### src/rtl/delayfixed_fall.sv
// Asymmetric level delay: rising edges of i pass after synchronization only,
// falling edges are held off for DELAY_CYC cycles so short low glitches vanish.
module delayfixed_fall #(
    parameter int DELAY_CYC = 10,
    parameter int CNT_W     = 8
) (
    input  logic CELCLK,
    input  logic CELRSTB,
    input  logic CELV,
    input  logic CELG,
    input  logic CELSUB,
    input  logic i,
    output logic o,
    output logic busy,
    output logic fall_done
);

    typedef enum logic [1:0] {
        ST_LOW      = 2'd0,
        ST_HIGH     = 2'd1,
        ST_FALLWAIT = 2'd2
    } state_t;

    localparam logic [CNT_W-1:0] LOAD_VAL = CNT_W'(DELAY_CYC - 1);
    localparam logic [CNT_W-1:0] CNT_ONE  = CNT_W'(1);

    // The counter must be able to hold DELAY_CYC-1 and a zero delay is meaningless.
    generate
        if (DELAY_CYC < 1 || DELAY_CYC > (2 ** CNT_W) - 1) begin : g_bad_delay
            $error("delayfixed_fall: DELAY_CYC out of range 1..2^CNT_W-1");
        end
    endgenerate

    // Supply/ground/substrate pins exist for the netlist only.
    logic w_unused;
    assign w_unused = &{1'b0, CELV, CELG, CELSUB};

    logic             r_s1;
    logic             r_s2;
    state_t           r_state;
    state_t           w_stateNext;
    logic [CNT_W-1:0] r_cnt;
    logic [CNT_W-1:0] w_cntNext;
    logic             r_o;
    logic             w_oNext;
    logic             r_busy;
    logic             w_busyNext;
    logic             r_fallDone;
    logic             w_fallDoneNext;

    always_ff @(posedge CELCLK or negedge CELRSTB) begin
        if (!CELRSTB) begin
            r_s1 <= 1'b0;
            r_s2 <= 1'b0;
        end else begin
            r_s1 <= i;
            r_s2 <= r_s1;
        end
    end

    // Outputs are computed alongside the next state so they come straight from flops.
    always_comb begin
        w_stateNext    = r_state;
        w_cntNext      = r_cnt;
        w_oNext        = r_o;
        w_busyNext     = r_busy;
        w_fallDoneNext = 1'b0;
        case (r_state)
            ST_LOW: begin
                w_oNext    = 1'b0;
                w_busyNext = 1'b0;
                if (r_s2) begin
                    w_stateNext = ST_HIGH;
                    w_oNext     = 1'b1;
                end
            end
            ST_HIGH: begin
                w_oNext    = 1'b1;
                w_busyNext = 1'b0;
                if (!r_s2) begin
                    w_stateNext = ST_FALLWAIT;
                    w_cntNext   = LOAD_VAL;
                    w_busyNext  = 1'b1;
                end
            end
            ST_FALLWAIT: begin
                w_oNext = 1'b1;
                // A returning high wins over an expiring count, so o never drops.
                if (r_s2) begin
                    w_stateNext = ST_HIGH;
                    w_cntNext   = '0;
                    w_busyNext  = 1'b0;
                end else if (r_cnt == '0) begin
                    w_stateNext    = ST_LOW;
                    w_oNext        = 1'b0;
                    w_busyNext     = 1'b0;
                    w_fallDoneNext = 1'b1;
                end else begin
                    w_cntNext  = r_cnt - CNT_ONE;
                    w_busyNext = 1'b1;
                end
            end
            default: begin
                w_stateNext = ST_LOW;
                w_cntNext   = '0;
                w_oNext     = 1'b0;
                w_busyNext  = 1'b0;
            end
        endcase
    end

    always_ff @(posedge CELCLK or negedge CELRSTB) begin
        if (!CELRSTB) begin
            r_state    <= ST_LOW;
            r_cnt      <= '0;
            r_o        <= 1'b0;
            r_busy     <= 1'b0;
            r_fallDone <= 1'b0;
        end else begin
            r_state    <= w_stateNext;
            r_cnt      <= w_cntNext;
            r_o        <= w_oNext;
            r_busy     <= w_busyNext;
            r_fallDone <= w_fallDoneNext;
        end
    end

    assign o         = r_o;
    assign busy      = r_busy;
    assign fall_done = r_fallDone;

endmodule

### config.mk
export PLATFORM = asap7
export DESIGN_NAME = delayfixed_fall
export DESIGN_NICKNAME = d
export VERILOG_FILES = /design/src/rtl/delayfixed_fall.sv
export SDC_FILE = /design/constraint.sdc
export NUM_CORES = 1
export LEC_CHECK = 0
export ABC_CLOCK_PERIOD_IN_PS = 260
export BUFFER_PORTS_ARGS = -buffer_cell BUFx4_ASAP7_75t_R
export CAP_MARGIN = 20
export CORE_AREA = 1.2 1.2 5.7 5.9
export CORNER = TC
export CTS_CLUSTER_DIAMETER = 20
export DETAILED_ROUTE_END_ITERATION = 8
export DIE_AREA = 0 0 6.9 7.1
export GPL_TIMING_DRIVEN = 0
export PLACE_DENSITY = 0.76
export SETUP_SLACK_MARGIN = 30.0
export SYNTH_ARGS = -nofsm -noshare
export SYNTH_HDL_FRONTEND = slang
export SYNTH_SLANG_ARGS = --single-unit
### constraint.sdc
# times in ps, capacitances in fF
create_clock -name CELCLK -period 260 [get_ports CELCLK]
set_clock_uncertainty 10 [all_clocks]
set_input_delay 0 -clock CELCLK [delete_from_list [all_inputs] [get_ports CELCLK]]
set_output_delay 0 -clock CELCLK [all_outputs]
set_load 2 [all_outputs]
# [Word level (Yosys, flattened, before mapping)]
# Index checks and enable logic that the tools add are counted.
[word_totals] reg_bits=15 out_inout_bits=3 elab_cells=38 in_bits=6
[classes] n_reduce_logical=4 bitwise=1 muxes=19 addsub=1 n_eq_ne=6
[op_table] operator="two-way mux 8 bit" count=3
[op_table] operator="case mux 8 bit (3 select lines)" count=1
[op_table] operator="zero test 8 bit" count=1
[op_table] operator="two-way mux 1 bit" count=8
[op_table] operator="two-way mux 2 bit" count=4
[op_table] operator="subtractor 8 x 1 -> 8 bit, second input constant" count=1
[op_table] operator="!= test 3 bit, second input constant" count=2
[op_table] operator="case mux 2 bit (3 select lines)" count=1
[op_table] operator="AND reduction 3 bit" count=2
[op_table] operator="!= test 2 bit, second input constant" count=2
[op_table] operator="case mux 1 bit (3 select lines)" count=1
[op_table] operator="== test 2 x 1 -> 1 bit, second input constant" count=1
[op_table] operator="== test 2 bit, second input constant" count=1
[op_table] operator="zero test 2 bit" count=1
[op_table] operator="case mux 1 bit (2 select lines)" count=1
[op_table] operator="NOT 1 bit" count=1

# [Logic depth before layout (Yosys ltp)]
# Gate-level depths: netlist (run 1).
[logic_depth] depth_word=4 mapped_depth=4 mapped_depth_nobuf=4

# [Worst setup path before layout (run 1)]
# No wires, ideal clock.
[synth_timing] kind="reg2reg" start="register r_cnt[0]" end="register r_cnt[6]" t_arrival_ps=218.2 setup_ps=8.6 stages_incl_launch_ff=5 n_path_buf=0 synth_period_minus_slack_ps=236.8 required_ps=241.4 slack_ps=23.2 cell_sequence="DFFASRHQNx1 AND4x2 AOI21x1 AND2x4 AO221x2"
[synth_between] elab_chain_cells=4 elab_cells_between_ends=7 classes_between="add/sub (1); eq/ne (1); mux (3); reduce/logical (2)"
[synth_rtl] item="start: declaration" line_no="42" text="logic [CNT_W-1:0] r_cnt;"
[synth_rtl] item="start signal: assignment" line_no="121" text="r_cnt <= w_cntNext;"
[synth_rtl] item="subtractor 8 x 1 -> 8 bit" line_no="99" text="w_cntNext = r_cnt - CNT_ONE;"
[synth_rtl] item="two-way mux 8 bit" line_no="93" text="end else if (r_cnt == '0) begin"
[synth_rtl] item="two-way mux 8 bit" line_no="89" text="if (r_s2) begin"
[synth_rtl] item="case mux 8 bit (3 select lines)" line_no="68" text="case (r_state)"
# Parallel ways exist; a longest one is shown, timed or not. The select of a mux whose other input is x is not followed.
# A chain may end at the register's enable or synchronous reset.

# [Final worst setup path (run 1)]
[layout_timing] start="register r_cnt[1]" end="register r_cnt[3]"
# The elaborated chain is that of the path after synthesis.

==> results of run 1 <==
## power by group through the flow
stage	Clock, mW	Sequential [mW]	Combinational, mW
2_1_floorplan	0	0.0624	0.0392
3_3_place_gp	0	0.0630	0.0461
3_5_place_dp	0	0.0633	0.0464
4_1_cts	0.0368	0.0590	0.0582
5_1_grt	0.0390	0.0595	0.0648
6_report	0.0364	0.0591	0.0616
## cell usage after synthesis
cell type / number / area share (%)
AND2x2: 7 / 5.7
AND2x4: 1 / 1.4
AND3x1: 4 / 3.2
AND4x1: 2 / 1.9
AND4x2: 2 / 2.2
AO21x1: 4 / 3.2
AO221x2: 2 / 3.0
AO32x1: 4 / 4.3
AOI21x1: 1 / 1.1
BUFx2: 1 / 0.68
DFFASRHQNx1: 15 / 53
INVx1: 13 / 5.3
NAND2x1: 6 / 4.9
NOR2x1: 3 / 2.4
OA21x2: 2 / 1.9
OA22x2: 1 / 1.4
OAI21x1: 1 / 1.1
OR3x1: 4 / 3.2
TIEHIx1: 1 / 0.41
## state kept, by name, summed over array words and instances (netlist names)
signal / flops
busy: 1
r_cnt: 8
r_s2: 1
r_s1: 1
fall_done: 1
o: 1
r_state: 2
## critical path: stages (launching register included)
cell         delay (ps)
DFFASRHQNx1          63
AND4x2               48
AOI21x1              25
BUFx6f               26
NAND2x1              10
AO32x1               25
## through the flow
step	area (sq um)	total power, mW
2_1_floorplan	11.4	0.102
3_3_place_gp	12.8	0.109
3_5_place_dp	12.8	0.110
4_1_cts	14.4	0.154
5_1_grt	14.7	0.163
6_report	14.7	0.157
## worst paths after layout
path	slack (ps)	endpoint	from
worst max-delay path	35	r_cnt[3]$_DFFE_PN0P_	r_cnt[1]$_DFFE_PN0P_
worst min-delay path	1	r_cnt[4]$_DFFE_PN0P_	CELRSTB
worst max register to register	35	r_cnt[3]$_DFFE_PN0P_	r_cnt[1]$_DFFE_PN0P_
worst min register to register	37	r_s2$_DFF_PN0_	r_s1$_DFF_PN0_
max in group asynchronous	218	r_cnt[2]$_DFFE_PN0P_	CELRSTB
min in group CELCLK	4	r_s1$_DFF_PN0_	i
## what timing repair did
| action | CTS | global route |
|---|---|---|
| hold buffers | 6 | 0 |
| resized for setup | 1 | 1 |
| setup buffers | 10 | 2 |
| endpoints found under the setup margin | 9 | 5 |
| pin swaps | 2 | 1 |
| endpoints found under the hold margin | 16 | 0 |
## cell type report
| type | instances | area share, % |
|---|---|---|
| buffer | 1 | 0.496 |
| clock buffer | 4 | 1.98 |
| inverter | 13 | 3.87 |
| multi-input combinational | 44 | 30.2 |
| sequential | 15 | 38.7 |
| tap | 32 | 6.35 |
| tie | 15 | 4.46 |
| timing repair buffer | 23 | 14.0 |
## cell families after synthesis
logic type | count (synthesis) | share of synthesized area [%]
AND/OR/NAND/NOR | 29 | 24.9
other | 1 | 0.406
flip-flops | 15 | 52.8
buffers and inverters | 14 | 5.95
AO/OA/AOI/OAI | 15 | 16.0
## layer usage
layer  vias to the layer above  part of all wire (%)
M7                           -                     0
M6                           0                     0
M5                           0                   2.7
M4                           9                   6.5
M3                          42                    53
M2                         442                    38
M1                         317                     -
==> impl_results.md, run 1 <==
- Status: completed
- Ys Warns: 1
- Crit Path Category: register to register
- Fillcell total: 92
- Chip width: 6.90 microns
- Fmax achieved: 4440 MHz
- M4 wire len: 12 microns
- RSZ-0062 raised after global routing: false
- Mapped cell area: 10.8 sq um
- Tmin final: 225 ps
- Clock-pin slew of the registers on the worst-case setup and hold paths: 26 ps
- Via count of the first global-routing pass: 768
- Ant diodes: 0
- Worst Path Max Fanout: 6
- Htree depth: 1
- Drt drc: 0
- Largest vdd supply drop: 0.00346 V
- Vias after detailed routing: 810
- Hold Path Class: primary input to async pin
- Synth unique cells: 19
- Global-route wire length before repair: 328 microns
- WP data arrival: 241 ps
- Total gr overflow: 0
- Max clock buf depth: 2
- Max_cap viols: 0
- # setup viols final: 0
- Drt wl/cell: 1.25 microns
- Most frequent cells in the layout: DFFASRHQNx1 (15), TIEHIx1 (15), INVx1 (13)
- 1st-pass router iterations: 5
- Slew Limit Fails: 0
- Comb power frac: 39.2%
- Final wirelength: 184 microns
- Routed length on M2: 69 microns
- RD Place Congestion: 0.482
- M3 Usage GRT: 10.9%
- Total GRT Usage: 5.22%
- Largest net degree at the start of global routing: 16
- Top Ports: 9
- Core Util, Final: 76.8%
- Slew HR: 79.9%
- Multi-input logic area: 4.43 sq um
- Final Net Count: 122
- Net switching power: 54.5 uW
- Vias/cell: 5.51
- Core area: 19.1 sq um
- Final hold vios: 0
- Worst path required time: 275 ps
- Reg power frac: 37.6%
- Seq cells post-synth: 15
- Grt peak-use layer: M3
- Switching share of total power: 34.7%
- Routing usage on M2: 10.5%
- Cell Int Power: 103 uW
- Count of port buffers added during placement: 5
- Initial Utilization: 56.3%
- Clock Sinks: 15
- Finished Layout Cells: 147
- Worst-Skew Late Latency: 42 ps
- Worst Reg2Reg Path Length in Cells: 5
- Sum of negative setup slack: 0 ps
- Worst Setup Start Kind: register
- Root Driver: BUFx2
- Clock power share: 23.2%
- Final ANT Viol Nets: 0
- Die Area: 49.0 sq um
- WHS: 1.18 ps
- CTS tree: built
- Post-synthesis sequential area ratio: 52.8%
- Crit share post-route: 86.7%
- P per Cell Area: 10700 mW/mm^2
- Synthesized instance count: 74
- CP endpoint kind: register
- M4 usage: 1.67%
- Area growth, synth to finish: 36.4%
- LEAKAGE: 10.7 nW
- FF+latch area: 5.69 sq um
- Share of cells above drive strength 1: 39.1%
- Slew @ Worst Pin: 64.5 ps
- Place WS: 11.8 ps
- M3 WL: 97 microns
- Post-Syn Area per Cell: 0.146 sq um
- Placed insts: 125
- DP HPWL: 119 microns
- Die Ht: 7.10 microns
- Rows: 16
- Final setup margin: 34.6 ps
- Total CTS buffers: 3
- DR iter-0 viols: 31
Power figures use the tool's default switching activity.
==> run 2: changes to the inputs <==
ABC_CLOCK_PERIOD_IN_PS = 214   (was 260)
clock period = 214 ps   (was 260 ps; I/O delays follow)
==> impl_results.md, run 2 (same netlist as run 1, synthesis figures left out) <==
- Delay-heaviest family, CP: simple AND/OR/NAND/NOR gates
- Fmax achieved: 4310 MHz
- Slew Limit Fails: 0
- # setup viols final: 10
- DR iter-0 viols: 13
- Worst path max stage delay: 69 ps
- Vias after detailed routing: 791
- RSZ-0062 raised after global routing: true
- Top Ports: 9
- WP buf/inv: 1
- RD Place Congestion: 0.482
- Root Driver: BUFx2
- Die Area: 49.0 sq um
- Placed insts: 125
- Via count of the first global-routing pass: 720
- Area growth, synth to finish: 36.5%
- P per Cell Area: 13200 mW/mm^2
- Slew HR: 80.0%
- Core Util, Final: 76.9%
- Final ANT Viol Nets: 0
- Design Power: 194 uW
- Top reg by flops: r_cnt
- LEAKAGE: 10.5 nW
- Worst-Skew Late Latency: 42 ps
- Crit share post-route: 109%
- Total GRT Usage: 5.02%
- WP data arrival: 248 ps
- Place WS: -34.1 ps
- Failing checks: negative setup slack
- Worst Setup Start Kind: register
- Total gr overflow: 0
- Final setup margin: -18.2 ps
- Largest vdd supply drop: 0.00518 V
- Drt drc: 0
- Worst Path Max Fanout: 5
- Hold Path Class: primary input to async pin
- Worst-path cell chain: AND4x2 -> BUFx3 -> AND4x2 -> AO221x2
- Ant diodes: 0
- Max clock buf depth: 2
- CTS tree: built
- Rows: 16
- Number of flip-flops in the largest register: 8
- DP HPWL: 118 microns
- Crit Path Category: register to register
- Chip width: 6.90 microns
- Slew @ Worst Pin: 64.0 ps
- Status: complete, but fails checks
- Worst path required time: 230 ps
- Core area: 19.1 sq um
- CP max-delay cell: DFFASRHQNx1
- Final Net Count: 121
- Clock Sinks: 15
- Drt wl/cell: 1.24 microns
- 1st-pass router iterations: 4
- Finished Layout Cells: 146
- Share of cells above drive strength 1: 39.5%
- Most frequent cells in the layout: DFFASRHQNx1 (15), TIEHIx1 (15), INVx1 (13)
- Global-route wire length before repair: 315 microns
- Total CTS buffers: 3
- Die Ht: 7.10 microns
- Final wirelength: 181 microns
- Max_cap viols: 0
- Count of port buffers added during placement: 5
- Top cell by count, worst path: AND4x2
- Htree depth: 1
- Vias/cell: 5.42
- Top flop regs: r_cnt x8, r_state x2
- Tmin final: 232 ps
- CP endpoint kind: register
- Clock-pin slew of the registers on the worst-case setup and hold paths: 26 ps
- Fillcell total: 83
- Initial Utilization: 56.3%
- Final hold vios: 0
- Largest net degree at the start of global routing: 16
==> run 2: cell type report <==
type / instances / area, sq um / share of cell area (%)
inverter: 13 / 0.569 / 3.87
multi-input combinational: 44 / 4.53 / 30.8
buffer: 1 / 0.0729 / 0.496
timing repair buffer: 22 / 1.97 / 13.4
tap: 32 / 0.933 / 6.34
tie: 15 / 0.656 / 4.46
clock buffer: 4 / 0.292 / 1.98
sequential: 15 / 5.69 / 38.7
==> run 2: final timing paths <==
kind / startpoint / end / slack [ps] / cells past startpoint
worst max-delay path: r_cnt[1]$_DFFE_PN0P_ / r_cnt[6]$_DFFE_PN0P_ / -18 / 4
worst min-delay path: CELRSTB / busy$_DFF_PN0_ / 0.7 / 4
worst max register to register: r_cnt[1]$_DFFE_PN0P_ / r_cnt[6]$_DFFE_PN0P_ / -18 / 4
worst min register to register: r_s1$_DFF_PN0_ / r_s2$_DFF_PN0_ / 37 / 1
max in group asynchronous: CELRSTB / r_cnt[7]$_DFFE_PN0P_ / 172 / 4
min in group CELCLK: i / r_s1$_DFF_PN0_ / 3 / 4
==> run 2: per-stage QoR <==
stage	hold slack (ps)	setup TNS (ps)	area, sq um
final	0.738	-125	14.7
after global routing	1.65	-193	14.7
after CTS	0.443	-119	14.3
after detailed placement	-2.98	-289	12.8
after global placement	-3.04	-276	12.8
after floorplan	-31.2	-136	11.4
==> run 2: worst min-delay path, cell delays in order <==
cell,delay (ps)
BUFx2,13
BUFx2,16
BUFx4,21
BUFx2,38
==> run 2: timing repair <==
item	4_1_cts	5_1_grt
gates resized for setup	0	3
setup endpoints to repair	12	12
setup buffers	9	2
hold buffers	6	0
hold endpoints to repair	16	0
pin swaps	6	7
==> run 2: routing by layer <==
layer  up-vias  GRT usage (%)  wire length (microns)
M6           0              0                      0
M3          42           10.4                     96
M7           -              0                      0
M2         429           10.2                     63
M1         315              -                      -
M5           0           2.11                      4
M4           5           1.67                     17
==> run 2: report_power, final <==
part | internal [mW] | switching (mW)
clock | 0.0190 | 0.0250
combinational | 0.0391 | 0.0390
sequential | 0.0676 | 0.00433
total | 0.126 | 0.0684
==> run 3: changes to the inputs <==
ABC_AREA = 1   (was default)
CORE_AREA = 1.2 1.2 6.1 6.3   (was 1.2 1.2 5.7 5.9)
DIE_AREA = 0 0 7.3 7.5   (was 0 0 6.9 7.1)
PLACE_DENSITY = 0.77   (was 0.76)
==> impl_results.md, run 3 <==
- Status: complete, but fails checks
- Failing checks: negative setup slack
- M4 wire len: 14 microns
- WP buf/inv: 4
- Synth unique cells: 19
- Top flop regs: r_cnt x8, r_state x2
- RSZ-0062 raised after global routing: true
- Synthesized instance count: 92
- Hold Path Class: primary input to async pin
- WP data arrival: 254 ps
- Final wirelength: 229 microns
- Tmin final: 235 ps
- Top reg by flops: r_cnt
- Clock-pin slew of the registers on the worst-case setup and hold paths: 28 ps
- Share of cells above drive strength 1: 43.9%
- Drt wl/cell: 1.24 microns
- Worst Path Max Fanout: 10
- Largest net degree at the start of global routing: 16
- DR iter-0 viols: 8
- Top cell by count, worst path: OAI21x1
- Top cell type's share of synthesized area: 43.3%
- Final ANT Viol Nets: 0
- Max clock buf depth: 2
- Core area: 23.4 sq um
- Count of port buffers added during placement: 5
- Worst-path cell chain: INVx2 -> AND3x4 -> BUFx12f -> INVx5 -> OAI21x1 -> BUFx12 -> NAND2x2 -> OAI21x1
- Ys Warns: 1
- Total CTS buffers: 3
- CP max-delay cell: DFFASRHQNx1
- Slew @ Worst Pin: 63.8 ps
- Crit Path Category: register to register
- Vias/cell: 5.04
- Worst path max stage delay: 70 ps
- Number of flip-flops in the largest register: 8
- Post-route cell area: 18.9 sq um
- Die Area: 54.8 sq um
- Levels on crit path: 8
- FFs w/ async S/R, synth: 100%
- WHS: 14.3 ps
- Worst-Skew Late Latency: 43 ps
- Top Ports: 9
- Placed instance area: 15.3 sq um
- Area growth, synth to finish: 44.0%
- P per Cell Area: 15900 mW/mm^2
- Post-synthesis sequential area ratio: 43.3%
- Fillcell total: 102
- Worst Reg2Reg Path Length in Cells: 8
- Seq cells post-synth: 15
- Top_reg_cell synth: DFFASRHQNx1
- Fmax achieved: 4250 MHz
- Crit share post-route: 110%
- 1st-pass router iterations: 3
- DP HPWL: 132 microns
- Leading area contributor after synthesis: DFFASRHQNx1
- Rows: 18
- Most frequent cell after synthesis: INVx1
- Chip width: 7.30 microns
- Synth cell count leaders: INVx1 (17), DFFASRHQNx1 (15), OAI21x1 (14)
- Largest vdd supply drop: 0.00653 V
- RD Place Congestion: 0.451
- Ant diodes: 0
- Final setup margin: -21.4 ps
- CTS tree: built
- Design Power: 301 uW
- Mapped cell area: 13.1 sq um
- Worst Setup Start Kind: register
- Synth top area cells: DFFASRHQNx1 (43%), OAI21x1 (12%), NAND2x1 (6.7%), INVx1 (5.7%), NOR2x1 (4.7%)
- Slew Limit Fails: 0
- Routed length on M2: 85 microns
- Die Ht: 7.50 microns
- Via count of the first global-routing pass: 865
- Slew HR: 80.1%
- LEAKAGE: 15.5 nW
- Initial Utilization: 56.2%
- Htree depth: 1
- Final hold vios: 0
- Post-Syn Area per Cell: 0.143 sq um
- Final Net Count: 155
- # setup viols final: 11
- Most frequent cells in the layout: BUFx3 (21), INVx1 (16), DFFASRHQNx1 (15), TIEHIx1 (15), OAI21x1 (14)
- Delay-heaviest family, CP: buffers and inverters
- Worst path required time: 233 ps
- M3 WL: 124 microns
- Global-route wire length before repair: 364 microns
- Total gr overflow: 0
- Drt drc: 0
- Vias after detailed routing: 928
- Multi-input logic area: 6.18 sq um
- Commonest non-fill, non-tap cell in the layout: BUFx3
- CP endpoint kind: register
- Clock Sinks: 15
- Root Driver: BUFx2
- Total GRT Usage: 5.17%
- FF+latch area: 5.69 sq um
- Max_cap viols: 0
## run 3: cell count changes after synthesis, sizes merged, moves of 5 or more
cell / change
OAI21: +13
INV: +6
NOR2: +5
NAND2: +8
## run 3: final timing paths
path | start | slack (ps) | to
min in group CELCLK | i | 20 | r_s1$_DFF_PN0_
worst max register to register | r_state[1]$_DFFE_PN0P_ | -21 | r_cnt[0]$_DFFE_PN0P_
worst max-delay path | r_state[1]$_DFFE_PN0P_ | -21 | r_cnt[0]$_DFFE_PN0P_
worst min register to register | r_s1$_DFF_PN0_ | 36 | r_s2$_DFF_PN0_
max in group asynchronous | CELRSTB | 159 | r_cnt[4]$_DFFE_PN0P_
worst min-delay path | CELRSTB | 14 | o$_DFF_PN0_
## run 3: final cells by class
type | count | share of cell area (%)
flip-flops and latches | 15 | 30.1
clock buffers | 4 | 2.24
tie cells | 15 | 3.47
repair buffers | 38 | 18.4
well taps | 36 | 5.56
plain buffers | 2 | 2.62
inverters | 19 | 4.86
multi-input cells | 55 | 32.7
## run 3: power breakdown
part | internal (mW) | switching [mW]
clock network | 0.0339 | 0.0271
registers | 0.0695 | 0.00718
logic | 0.0821 | 0.0809
total | 0.185 | 0.115
## run 3: logic make-up (layout without fill, tap and decap cells)
kind of cell / count (synthesis) / after routing / synth area share [%]
AOI/OAI and AO/OA: 27 / 27 / 23.2
xor gates and xnor gates: 1 / 1 / 1.22
and+or+nand+nor: 27 / 27 / 21.1
buffers and inverters: 21 / 63 / 10.8
other: 1 / 15 / 0.333
DFF: 15 / 15 / 43.3
## run 3: repair_timing
action                                 4_1_cts  5_1_grt
resized for setup                            5        6
endpoints found under the hold margin       16        1
setup buffers                               17        8
hold buffers                                 7        1
setup endpoints to repair                   12       12
pin swaps                                    9        0
## run 3: per-stage QoR
step / setup WS, ps / setup TNS, ps / instances / util [%]
2_1_floorplan: -49.9 / -369 / 106 / -
3_3_place_gp: -65.7 / -499 / 147 / 65.5
3_5_place_dp: -65.8 / -522 / 147 / 65.5
4_1_cts: -19.0 / -157 / 175 / 76.7
5_1_grt: -30.4 / -243 / 184 / 80.9
6_report: -21.4 / -148 / 184 / 80.9
## run 3: tightest hold or removal path, delay by kind of cell
| kind | cells | cell delay, ps |
|---|---|---|
| buffers and inverters | 5 | 103 |
## run 3: per-layer routing
layer / track usage (%) / share of wire, % / up-vias
M7: 0 / 0 / -
M6: 0 / 0 / 0
M5: 1.30 / 1.3 / 0
M4: 1.74 / 6.1 / 5
M3: 11.1 / 54 / 34
M2: 10.9 / 37 / 508
M1: - / - / 381
